**config.mk**
```make
export PLATFORM = ihp-sg13g2
export DESIGN_NAME = instruction_fetch_flat
export DESIGN_NICKNAME = d
export VERILOG_FILES = /design/src/rtl/instruction_fetch_if.sv /design/src/rtl/instruction_fetch.sv /design/src/flat_wrapper.sv
export SDC_FILE = /design/constraint.sdc
export NUM_CORES = 1
export LEC_CHECK = 0
export ABC_AREA = 1
export ABC_CLOCK_PERIOD_IN_PS = 7300
export BUFFER_PORTS_ARGS = -buffer_cell sg13g2_buf_2
export CORE_ASPECT_RATIO = 1.4
export CORE_UTILIZATION = 35
export CTS_BUF_LIST = sg13g2_buf_4 sg13g2_buf_8
export DETAILED_ROUTE_END_ITERATION = 6
export SLEW_MARGIN = 20
export SYNTH_ARGS = -nofsm -noshare
export SYNTH_HDL_FRONTEND = slang
export SYNTH_SLANG_ARGS = --single-unit
```
**constraint.sdc**
```tcl
create_clock -name ACLK -period 7.3 [get_ports ACLK]
set_input_delay 2.19 -clock ACLK [delete_from_list [all_inputs] [get_ports ACLK]]
set_output_delay 2.19 -clock ACLK [all_outputs]
set_load 0.02 [all_outputs]
```
**src/rtl/instruction_fetch_if.sv**
```systemverilog
// Instruction memory request/response channel between the fetch stage and imem.
interface instruction_fetch_if;
    logic        req_valid;
    logic [31:0] req_addr;
    logic        req_ready;
    logic        rsp_valid;
    logic [31:0] rsp_data;

    modport master (
        output req_valid,
        output req_addr,
        input  req_ready,
        input  rsp_valid,
        input  rsp_data
    );

    modport slave (
        input  req_valid,
        input  req_addr,
        output req_ready,
        output rsp_valid,
        output rsp_data
    );
endinterface

```
**src/rtl/instruction_fetch.sv**
```systemverilog
// Fetch stage: one outstanding imem request, 2-entry {pc, instruction} queue to IF/ID,
// redirect flush with late-response discard.
module instruction_fetch #(
    parameter logic [31:0] RESET_PC = 32'h0000_0000
) (
    input  logic                       ACLK,
    input  logic                       ARESETn,
    input  logic                       stall_c_i,
    input  logic                       redirect_c_i,
    input  logic [31:0]                redirect_pc_i,
    instruction_fetch_if.master        imem,
    output logic [31:0]                pc_o,
    output logic [31:0]                pc_next_o,
    output logic [31:0]                instruction_o,
    output logic                       valid_o,
    output logic                       fetch_stall_o
);

    typedef enum logic [1:0] {StRun, StWait, StDrop} state_e;

    state_e      state_q;
    logic [31:0] fetch_pc_q;
    logic [31:0] req_pc_q;
    logic [31:0] fifo_pc_q    [2];
    logic [31:0] fifo_instr_q [2];
    logic        rd_ptr_q;
    logic        wr_ptr_q;
    logic [1:0]  count_q;

    logic        pop;
    logic        push;
    logic        accept;
    logic        slot_free;
    logic        outstanding;
    logic [1:0]  count_after_pop;
    logic [31:0] redirect_aligned;

    assign redirect_aligned = redirect_pc_i & 32'hFFFF_FFFC;
    assign valid_o          = (count_q != 2'd0);
    assign fetch_stall_o    = !valid_o;
    assign pop              = valid_o && !stall_c_i && !redirect_c_i;
    assign push             = (state_q == StWait) && imem.rsp_valid && !redirect_c_i;
    assign outstanding      = (state_q != StRun);
    assign count_after_pop  = count_q - {1'b0, pop};

    // The head leaving this cycle frees its slot, and a returning response frees the
    // outstanding slot; together these sustain one fetch per cycle.
    assign slot_free = (state_q == StRun) || ((state_q == StWait) && imem.rsp_valid);
    assign imem.req_valid = ARESETn && !redirect_c_i && slot_free &&
                            ((count_after_pop + {1'b0, outstanding}) < 2'd2);
    assign imem.req_addr  = fetch_pc_q;
    assign accept         = imem.req_valid && imem.req_ready;

    always_ff @(posedge ACLK or negedge ARESETn) begin
        if (!ARESETn) begin
            state_q    <= StRun;
            fetch_pc_q <= RESET_PC;
            req_pc_q   <= RESET_PC;
            rd_ptr_q   <= 1'b0;
            wr_ptr_q   <= 1'b0;
            count_q    <= 2'd0;
            for (int i = 0; i < 2; i++) begin
                fifo_pc_q[i]    <= 32'h0;
                fifo_instr_q[i] <= 32'h0000_0013;
            end
        end else begin
            if (redirect_c_i) begin
                fetch_pc_q <= redirect_aligned;
            end else if (accept) begin
                fetch_pc_q <= fetch_pc_q + 32'd4;
                req_pc_q   <= fetch_pc_q;
            end

            case (state_q)
                StRun: begin
                    // A response here is a protocol error and is ignored.
                    if (accept) state_q <= StWait;
                end
                StWait: begin
                    if (imem.rsp_valid) state_q <= accept ? StWait : StRun;
                    else if (redirect_c_i) state_q <= StDrop;
                end
                StDrop: begin
                    if (imem.rsp_valid) state_q <= StRun;
                end
                default: state_q <= StRun;
            endcase

            if (redirect_c_i) begin
                rd_ptr_q <= 1'b0;
                wr_ptr_q <= 1'b0;
                count_q  <= 2'd0;
            end else begin
                if (push) begin
                    fifo_pc_q[wr_ptr_q]    <= req_pc_q;
                    fifo_instr_q[wr_ptr_q] <= imem.rsp_data;
                    wr_ptr_q               <= ~wr_ptr_q;
                end
                if (pop) rd_ptr_q <= ~rd_ptr_q;
                count_q <= count_q + {1'b0, push} - {1'b0, pop};
            end
        end
    end

    always_comb begin
        pc_o          = 32'h0;
        pc_next_o     = 32'd4;
        instruction_o = 32'h0000_0013;
        if (valid_o) begin
            pc_o          = fifo_pc_q[rd_ptr_q];
            pc_next_o     = fifo_pc_q[rd_ptr_q] + 32'd4;
            instruction_o = fifo_instr_q[rd_ptr_q];
        end
    end

endmodule

```
**src/flat_wrapper.sv**
```systemverilog
// flat-port wrapper written by rule: the top's interface ports become plain ports
module instruction_fetch_flat 
#(
    parameter logic [31:0] RESET_PC = 32'h0000_0000
)
  (ACLK, ARESETn, stall_c_i, redirect_c_i, redirect_pc_i, pc_o, pc_next_o, instruction_o, valid_o, fetch_stall_o, imem_req_valid, imem_req_addr, imem_req_ready, imem_rsp_valid, imem_rsp_data);
  instruction_fetch_if imem_i ();
  input  logic ACLK;
  input  logic ARESETn;
  input  logic stall_c_i;
  input  logic redirect_c_i;
  input  logic [31:0] redirect_pc_i;
  output logic [31:0] pc_o;
  output logic [31:0] pc_next_o;
  output logic [31:0] instruction_o;
  output logic valid_o;
  output logic fetch_stall_o;
  output wire logic [$bits(imem_i.req_valid)-1:0] imem_req_valid;
  output wire logic [$bits(imem_i.req_addr)-1:0] imem_req_addr;
  input wire logic [$bits(imem_i.req_ready)-1:0] imem_req_ready;
  input wire logic [$bits(imem_i.rsp_valid)-1:0] imem_rsp_valid;
  input wire logic [$bits(imem_i.rsp_data)-1:0] imem_rsp_data;
  assign imem_req_valid = imem_i.req_valid;
  assign imem_req_addr = imem_i.req_addr;
  assign imem_i.req_ready = imem_req_ready;
  assign imem_i.rsp_valid = imem_rsp_valid;
  assign imem_i.rsp_data = imem_rsp_data;
  instruction_fetch #(.RESET_PC(RESET_PC)) u_core (.ACLK(ACLK), .ARESETn(ARESETn), .stall_c_i(stall_c_i), .redirect_c_i(redirect_c_i), .redirect_pc_i(redirect_pc_i), .imem(imem_i), .pc_o(pc_o), .pc_next_o(pc_next_o), .instruction_o(instruction_o), .valid_o(valid_o), .fetch_stall_o(fetch_stall_o));
endmodule
```
==> results of run 1 <==
[through the flow]
stage          instance area, um2  hold WS [ns]  utilization  cells
6_report                    20400         0.284        0.426   1471
5_1_grt                     20400         0.301        0.426   1471
4_1_cts                     20400         0.288        0.426   1471
3_5_place_dp                19300         0.280        0.402   1420
3_3_place_gp                19300         0.275        0.402   1420
2_1_floorplan               17200         0.266            -   1180
[area by class of cell]
cell class,instances,area share
clock buffers,49,0.0565
clock inverters,2,0.000532
inverters,177,0.0474
multi-input cells,731,0.309
flip-flops and latches,190,0.455
tie cells,6,0.00213
repair buffers,316,0.129
[synth_stat cells]
master / n / area (um2)
a21o_1: 2 / 25.4
nand3_1: 33 / 299
and2_1: 2 / 18.1
nor4_2: 1 / 21.8
and3_1: 1 / 12.7
a21oi_1: 63 / 572
nand2_1: 228 / 1650
nor2b_1: 11 / 99.8
inv_1: 174 / 947
nor4_1: 1 / 10.9
buf_8: 1 / 23.6
a22oi_1: 21 / 228
xnor2_1: 10 / 145
inv_2: 3 / 21.8
nand3b_1: 2 / 25.4
o21ai_1: 213 / 1930
buf_1: 72 / 523
nand2b_1: 20 / 181
buf_2: 1 / 9.07
nor3_2: 7 / 114
nor2_2: 9 / 98.0
nand4_1: 5 / 54.4
nand2_2: 9 / 98.0
tielo: 1 / 7.26
buf_4: 2 / 29.0
nor2_1: 66 / 479
nor3_1: 27 / 245
dfrbpq_1: 190 / 9310
[worst max-delay path, cell delays in order, from the launching register on]
cell and delay (ns):
dfrbpq_1 0.25, inv_1 0.15, buf_1 0.16, buf_1 0.15
a21oi_1 0.10, inv_1 0.07, nand2_2 0.07, nor2_2 0.08
nand2_2 0.07, nor2_2 0.09, nand2_2 0.07, nor2_2 0.08
nand2_2 0.07, nor2_2 0.09, nand2_2 0.07, nor2_2 0.09
nand2_2 0.08, nor2_2 0.12, nand3_1 0.22, nor4_2 0.18
nand3_1 0.20, nor2_2 0.19, inv_1 0.07, o21ai_1 0.09
nand2_1 0.07, buf_2 0.10
[registers in the layout (all words and copies together), names as in the netlist]
signal / cells
u_core.count_q: 2
u_core.wr_ptr_q: 1
u_core.rd_ptr_q: 1
u_core.fifo_instr_q: 64
u_core.fifo_pc_q: 60
u_core.req_pc_q: 30
u_core.imem.req_addr: 30
u_core.state_q: 2
[per-layer routing]
metal | share of wire | vias up | global-route usage
Metal3 | 0.46 | 75 | 0.117
Metal5 | 0.000057 | - | 0
Metal4 | 0.017 | 2 | 0.000516
Metal1 | - | 4495 | -
Metal2 | 0.52 | 3634 | 0.166
[kinds of logic (layout without fill, tap and decap cells)]
kind of cell / after synthesis / after routing / synth area share
and+or+nand+nor: 422 / 422 / 0.199
AOI/OAI and AO/OA: 299 / 299 / 0.160
buffers and inverters: 253 / 544 / 0.0904
DFF: 190 / 190 / 0.542
xor gates and xnor gates: 10 / 10 / 0.00845
other: 1 / 6 / 0.000422
[worst min path at each step]
| stage | startpoint | end | slack [ns] | cells after the start |
|---|---|---|---|---|
| floorplan | u_core.fifo_instr_q[0] | u_core.fifo_instr_q[0] | 0.27 | 2 |
| global placement | u_core.fifo_pc_q[36] | u_core.fifo_pc_q[36] | 0.27 | 2 |
| detailed placement | u_core.fifo_pc_q[40] | u_core.fifo_pc_q[40] | 0.28 | 2 |
| CTS | u_core.fifo_pc_q[40] | u_core.fifo_pc_q[40] | 0.29 | 2 |
| global route | u_core.fifo_pc_q[36] | u_core.fifo_pc_q[36] | 0.30 | 2 |
| finish | u_core.fifo_pc_q[40] | u_core.fifo_pc_q[40] | 0.28 | 2 |
[power groups by stage]
stage / registers [uW] / logic, uW / clock network, uW
6_report: 1800 / 684 / 788
5_1_grt: 1820 / 771 / 848
4_1_cts: 1800 / 698 / 801
3_5_place_dp: 1810 / 694 / 0
3_3_place_gp: 1810 / 683 / 0
2_1_floorplan: 1800 / 430 / 0
==> results.md, run 1 <==
- Largest net degree at the start of global routing: 17
- Cell count after synthesis: 1,175
- Full die area: 0.0661 mm2
- Combinational fraction of design power: 0.209
- Pre-Repair DR Iteration Count: 5
- Leak: 1.81 uW
- Worst setup margin: 1.83 ns
- TritonCTS Sinks: 190
- Total power: 3270 uW
- Clock power share: 0.241
- Worst R2R End: u_core.imem.req_addr[31]
- Outcome: finished, violations left
- Flops & latches, synth: 190
- Drt via density: 5.58
- CP max FO: 8
- Worst EP arrival: 3.28 ns
- Max cap viols: 0
- Initial Util: 0.358
- Root cell of the clock tree: buf_8
- RSZ-0062 raised after global routing: no
- Final setup vio count: 0
- Core area: 0.0480 mm2
- Total CTS buffers: 49
- DRT antenna net count: 0
- Sequential share of power: 0.550
- DR vias: 8,206
- Final min period: 5.47 ns
- Commonest non-fill, non-tap cell in the layout: nand2_1
- R2r setup slk: 4.27 ns
- Final worst-path cycle share: 0.749
- Worst-Margin Slew: 0.341 ns
- CTS tree: done
- Post-synthesis sequential area ratio: 0.542
- Number of H-tree branching levels: 5
- Die height: 297 um
- Sw Pwr: 813 uW
- Post-synth cell types: 28
- FMAX: 183 MHz
- Routed Metal2 length: 18,400 um
- Worst Setup EP: pc_next_o[28]
- HPWL after DPL: 28,100 um
- Grt ovf: 0
- Nets: 1,541
- Worst setup EP type: output port
- Chip Width: 222 um
- Hold Crit Class: flop to flop
- Setup TNS Final: 0 ns
- PD cells: 160 mW/mm2
- Tap cells: 0
- DRT Wirelength: 35,300 um
- Worst reg-to-reg path cell count: 15
- Max-fanout violation count: 1
- Slew Limit Headroom: 0.864
- Most frequent cells in the layout: nand2_1 (228), o21ai_1 (213), buf_2 (192)
- Filler cells: 3,062
- Port Buf Inserts: 192
- Post-DR wirelength/cell: 24.0 um
- Clock Skew: 0.00549 ns
- Final Max Slew Viols: 0
- Crit path required time: 5.11 ns
- Synthesis Warnings: 1
- Area of the multi-input gates: 0.00632 mm2
- CTS resizes: 0
- Initial antenna violation count: 0
- Clock Pin Slew Worst Setup and Hold Paths: 0.03 ns
- Proportion of layout cells with a drive suffix above 1: 0.184
- Row count: 68
- Post-route DRC: 0
- WS Path Type: flop to output port
- Sw frac: 0.249
- Syn Std Cell Area: 0.0172 mm2
- Place WS: 1.93 ns
- Hold-fix buffers at CTS: 0
- Routability-driven placement congestion ratio: 0.505
- Post-CTS Repair Setup Buffers: 0
- Vias in the first global route: 8,584
- Critical path origin: u_core.rd_ptr_q
- P_int: 2460 uW
- Ports: 201
- Worst IR drop on VDD: 3000 uV
- Final Hold Fails: 0
- Area delta synth->final: 19.0%
- Initial DRC Count: 284
- Clk buf depth: 3
- FF/Latch Area: 0.00931 mm2
- N_diodes: 0
- Metal4 wire length: 594 um
- Failing checks: fanout limit
- Avg Inst Size Synth: 14.6 um2
- DR WL Metal3: 16,400 um
- Global-route wire length before repair: 54,400 um
- Skew-Pair Late Insertion Delay: 0.31 ns
- CP Launch Type: flop
- Reg2Reg Launch Point: u_core.imem.req_addr[3]
- Total Routing Usage GR: 0.0700
Note: power is estimated with default switching activity, not from simulation.
==> run 2, diff against run 1 <==
Settings changed: ABC_AREA 1 to 0, ABC_CLOCK_PERIOD_IN_PS 7300 to 4500.
Clock period 7.3 ns to 4.5 ns, I/O delays scaled along.
==> run 2 against run 1 <==
Compared with the run above:
- the run still ends with fanout limit unresolved
- register-to-register slack worse by 1.8 ns
- critical endpoint is now pc_next_o[27]
- clock skew is 0.0035 ns higher
- total power is 45% higher
- worst hold slack better by 0.0062 ns
- design area grew 2.5%
- global-route usage grew 0.22 points
- largest power group unchanged
- via count down 6.9%
- non-clock buffer count shrank 12
- sequential cell count is the same
==> results.md, run 2 <==
- Synth top cells by count: dfrbpq_1 (190), mux2_1 (173), nand2_1 (77), a21oi_1 (65), nor2_1 (53)
- TritonCTS Sinks: 190
- Chip Width: 226 um
- Area of the multi-input gates: 0.00770 mm2
- XOR/XNOR share of the synthesized area: 0.0155
- Worst setup EP type: output port
- Post-synth top area cell: dfrbpq_1
- FMAX: 256 MHz
- Layout Cells excl Fill: 1,243
- Max FFs per register: 64
- Clock power share: 0.267
- Port Buf Inserts: 192
- Routed Metal2 length: 19,700 um
- Final worst-path cycle share: 0.869
- Total Routing Usage GR: 0.0722
- Core area: 0.0504 mm2
- Avg Inst Size Synth: 18.6 um2
- Largest family of logic cells by synthesized area: multiplexers
- FF/Latch Area: 0.00931 mm2
- Cell count after synthesis: 960
- Clk buf depth: 3
- Final Max Slew Viols: 0
- Hold-fix buffers at CTS: 0
- Die height: 302 um
- Crit path required time: 3.15 ns
- Worst EP arrival: 2.56 ns
- Full die area: 0.0682 mm2
- WS Path Type: flop to output port
- DRT Wirelength: 37,500 um
- Initial Util: 0.354
- Final Hold Fails: 0
- Area delta synth->final: 17.4%
- Setup TNS Final: 0 ns
- Failing checks: fanout limit
- CP Launch Type: flop
- Sw Pwr: 901 uW
- Post-synthesis sequential area ratio: 0.522
- Proportion of layout cells with a drive suffix above 1: 0.199
- Initial DRC Count: 359
- Number of H-tree branching levels: 5
- Synthesis Warnings: 1
- CTS resizes: 0
- Metal4 wire length: 805 um
- P_int: 3860 uW
- Routability-driven placement congestion ratio: 0.511
- Post-DP Area: 0.0198 mm2
- Final min period: 3.91 ns
- Outcome: finished, violations left
- Simple-Gate Fraction of Synth Area: 0.159
- Tap cells: 0
- Ports: 201
- Post-synth cell types: 32
- Worst IR drop on VDD: 2960 uV
- Clock Skew: 0.00900 ns
- Complex-gate fraction of the synthesized area: 0.0814
- Root cell of the clock tree: buf_8
- Mux share of post-synthesis cell area: 0.176
- Row count: 70
- Slew Limit Headroom: 0.653
- Grt ovf: 0
- Final setup vio count: 0
- Vias in the first global route: 7,980
- Placed insts: 1,192
- Syn Std Cell Area: 0.0178 mm2
- Post-Layout Inst Area: 0.0210 mm2
- Combinational fraction of design power: 0.128
- Post-DR wirelength/cell: 30.2 um
- HPWL after DPL: 29,800 um
- CP max FO: 8
- Initial antenna violation count: 0
- Total CTS buffers: 49
- Skew-Pair Late Insertion Delay: 0.31 ns
- Top reg by flops: u_core.fifo_instr_q
- Sequential share of power: 0.606
- Top flop regs: u_core.fifo_instr_q: 64 flops, u_core.fifo_pc_q: 60 flops
- Most frequent cells in the layout: buf_2 (194), dfrbpq_1 (190), mux2_1 (173)
- RSZ-0062 raised after global routing: no
- Top-count cell post-synth: dfrbpq_1
- PD cells: 227 mW/mm2
- Post-route DRC: 0
- Drt via density: 6.15
- Clock Pin Slew Worst Setup and Hold Paths: 0.03 ns
- Max-fanout violation count: 1
- Nets: 1,313
- Flops & latches, synth: 190
- Commonest non-fill, non-tap cell in the layout: buf_2
- Filler cells: 3,102
- Pre-Repair DR Iteration Count: 4
- Hold_ws: 0.291 ns
- Critical path origin: u_core.rd_ptr_q
- Max cap viols: 0
- Hold Crit Class: flop to flop
- Leak: 1.95 uW
- Top cell type's share of synthesized area: 0.522
- Min-delay src: u_core.fifo_instr_q[4]
- Sw frac: 0.189
- N_diodes: 0
- Largest net degree at the start of global routing: 17
- DR vias: 7,641
- DRT antenna net count: 0
- Post-CTS Repair Setup Buffers: 0
- CTS tree: done
- Primary FF master, synth: dfrbpq_1
- Worst-Margin Slew: 0.871 ns
- Reg2Reg Launch Point: u_core.state_q[0]
- Global-route wire length before repair: 56,500 um
- DR WL Metal3: 17,000 um
- Top cells by area, synth: dfrbpq_1 (52%), mux2_1 (18%), a21oi_1 (3.3%)
-- run 2: cell types whose count changed after synthesis, moves of 10 or more --
cell,previous run,this run
mux2_1,0,173
nor3_1,27,16
and2_1,2,18
inv_1,174,30
nand2b_1,20,45
nand4_1,5,15
nor2b_1,11,37
and3_1,1,11
o21ai_1,213,47
nor2_1,66,53
buf_2,1,22
buf_1,72,49
nand2_1,228,77
-- run 2: path summary, 6_finish.rpt --
path	endpoint	slack (ns)	cells past startpoint
max in group asynchronous	u_core.fifo_instr_q[29]	1.37	9
setup / recovery	pc_next_o[27]	0.59	11
setup reg to reg	u_core.fifo_pc_q[59]	2.51	6
min in group asynchronous	u_core.fifo_instr_q[0]	1.33	1
hold reg to reg	u_core.fifo_instr_q[4]	0.29	2
hold / removal	u_core.fifo_instr_q[4]	0.29	2
-- run 2: through the flow --
stage / power [uW] / utilization / setup WS (ns)
2_1_floorplan: 3300 / - / 1.17
3_3_place_gp: 3500 / 0.392 / 0.891
3_5_place_dp: 3520 / 0.392 / 0.874
4_1_cts: 4790 / 0.416 / 0.534
5_1_grt: 4960 / 0.416 / 0.300
6_report: 4760 / 0.416 / 0.589
-- run 2: critical path, cell delays in order (launching register included) --
cell,delay [ns]
dfrbpq_1,0.26
buf_1,0.21
buf_1,0.23
buf_1,0.20
buf_1,0.23
and3_1,0.16
a21o_1,0.10
nand3_1,0.17
nor4_1,0.28
a221oi_1,0.15
nor3_1,0.13
buf_2,0.13
-- run 2: cells by family (layout without fill, tap and decap cells) --
family / Yosys count / after routing
other: 1 / 6
buffers and inverters: 107 / 385
AND/OR/NAND/NOR: 321 / 321
AO/OA/AOI/OAI: 149 / 149
flip-flops: 190 / 190
XOR/XNOR: 19 / 19
multiplexers: 173 / 173
-- run 2: per-layer routing --
metal | share of wire | global-route usage | up-vias
Metal1 | - | - | 4030
Metal2 | 0.53 | 0.180 | 3498
Metal3 | 0.45 | 0.115 | 109
Metal4 | 0.021 | 0.00110 | 4
Metal5 | 0.00072 | 0 | -
-- run 2: power by group through the flow --
stage / clock network [uW] / logic (uW) / registers [uW]
finish: 1270 / 607 / 2880
global route: 1370 / 670 / 2920
CTS: 1290 / 611 / 2890
detailed placement: 0 / 606 / 2910
global placement: 0 / 596 / 2900
floorplan: 0 / 437 / 2860
-- run 2: area by class of cell --
type	instances	share of cell area
sequential	190	0.444
multi-input combinational	662	0.367
timing repair buffer	304	0.123
clock buffer	49	0.0552
inverter	30	0.00779
tie	6	0.00208
clock inverter	2	0.000520
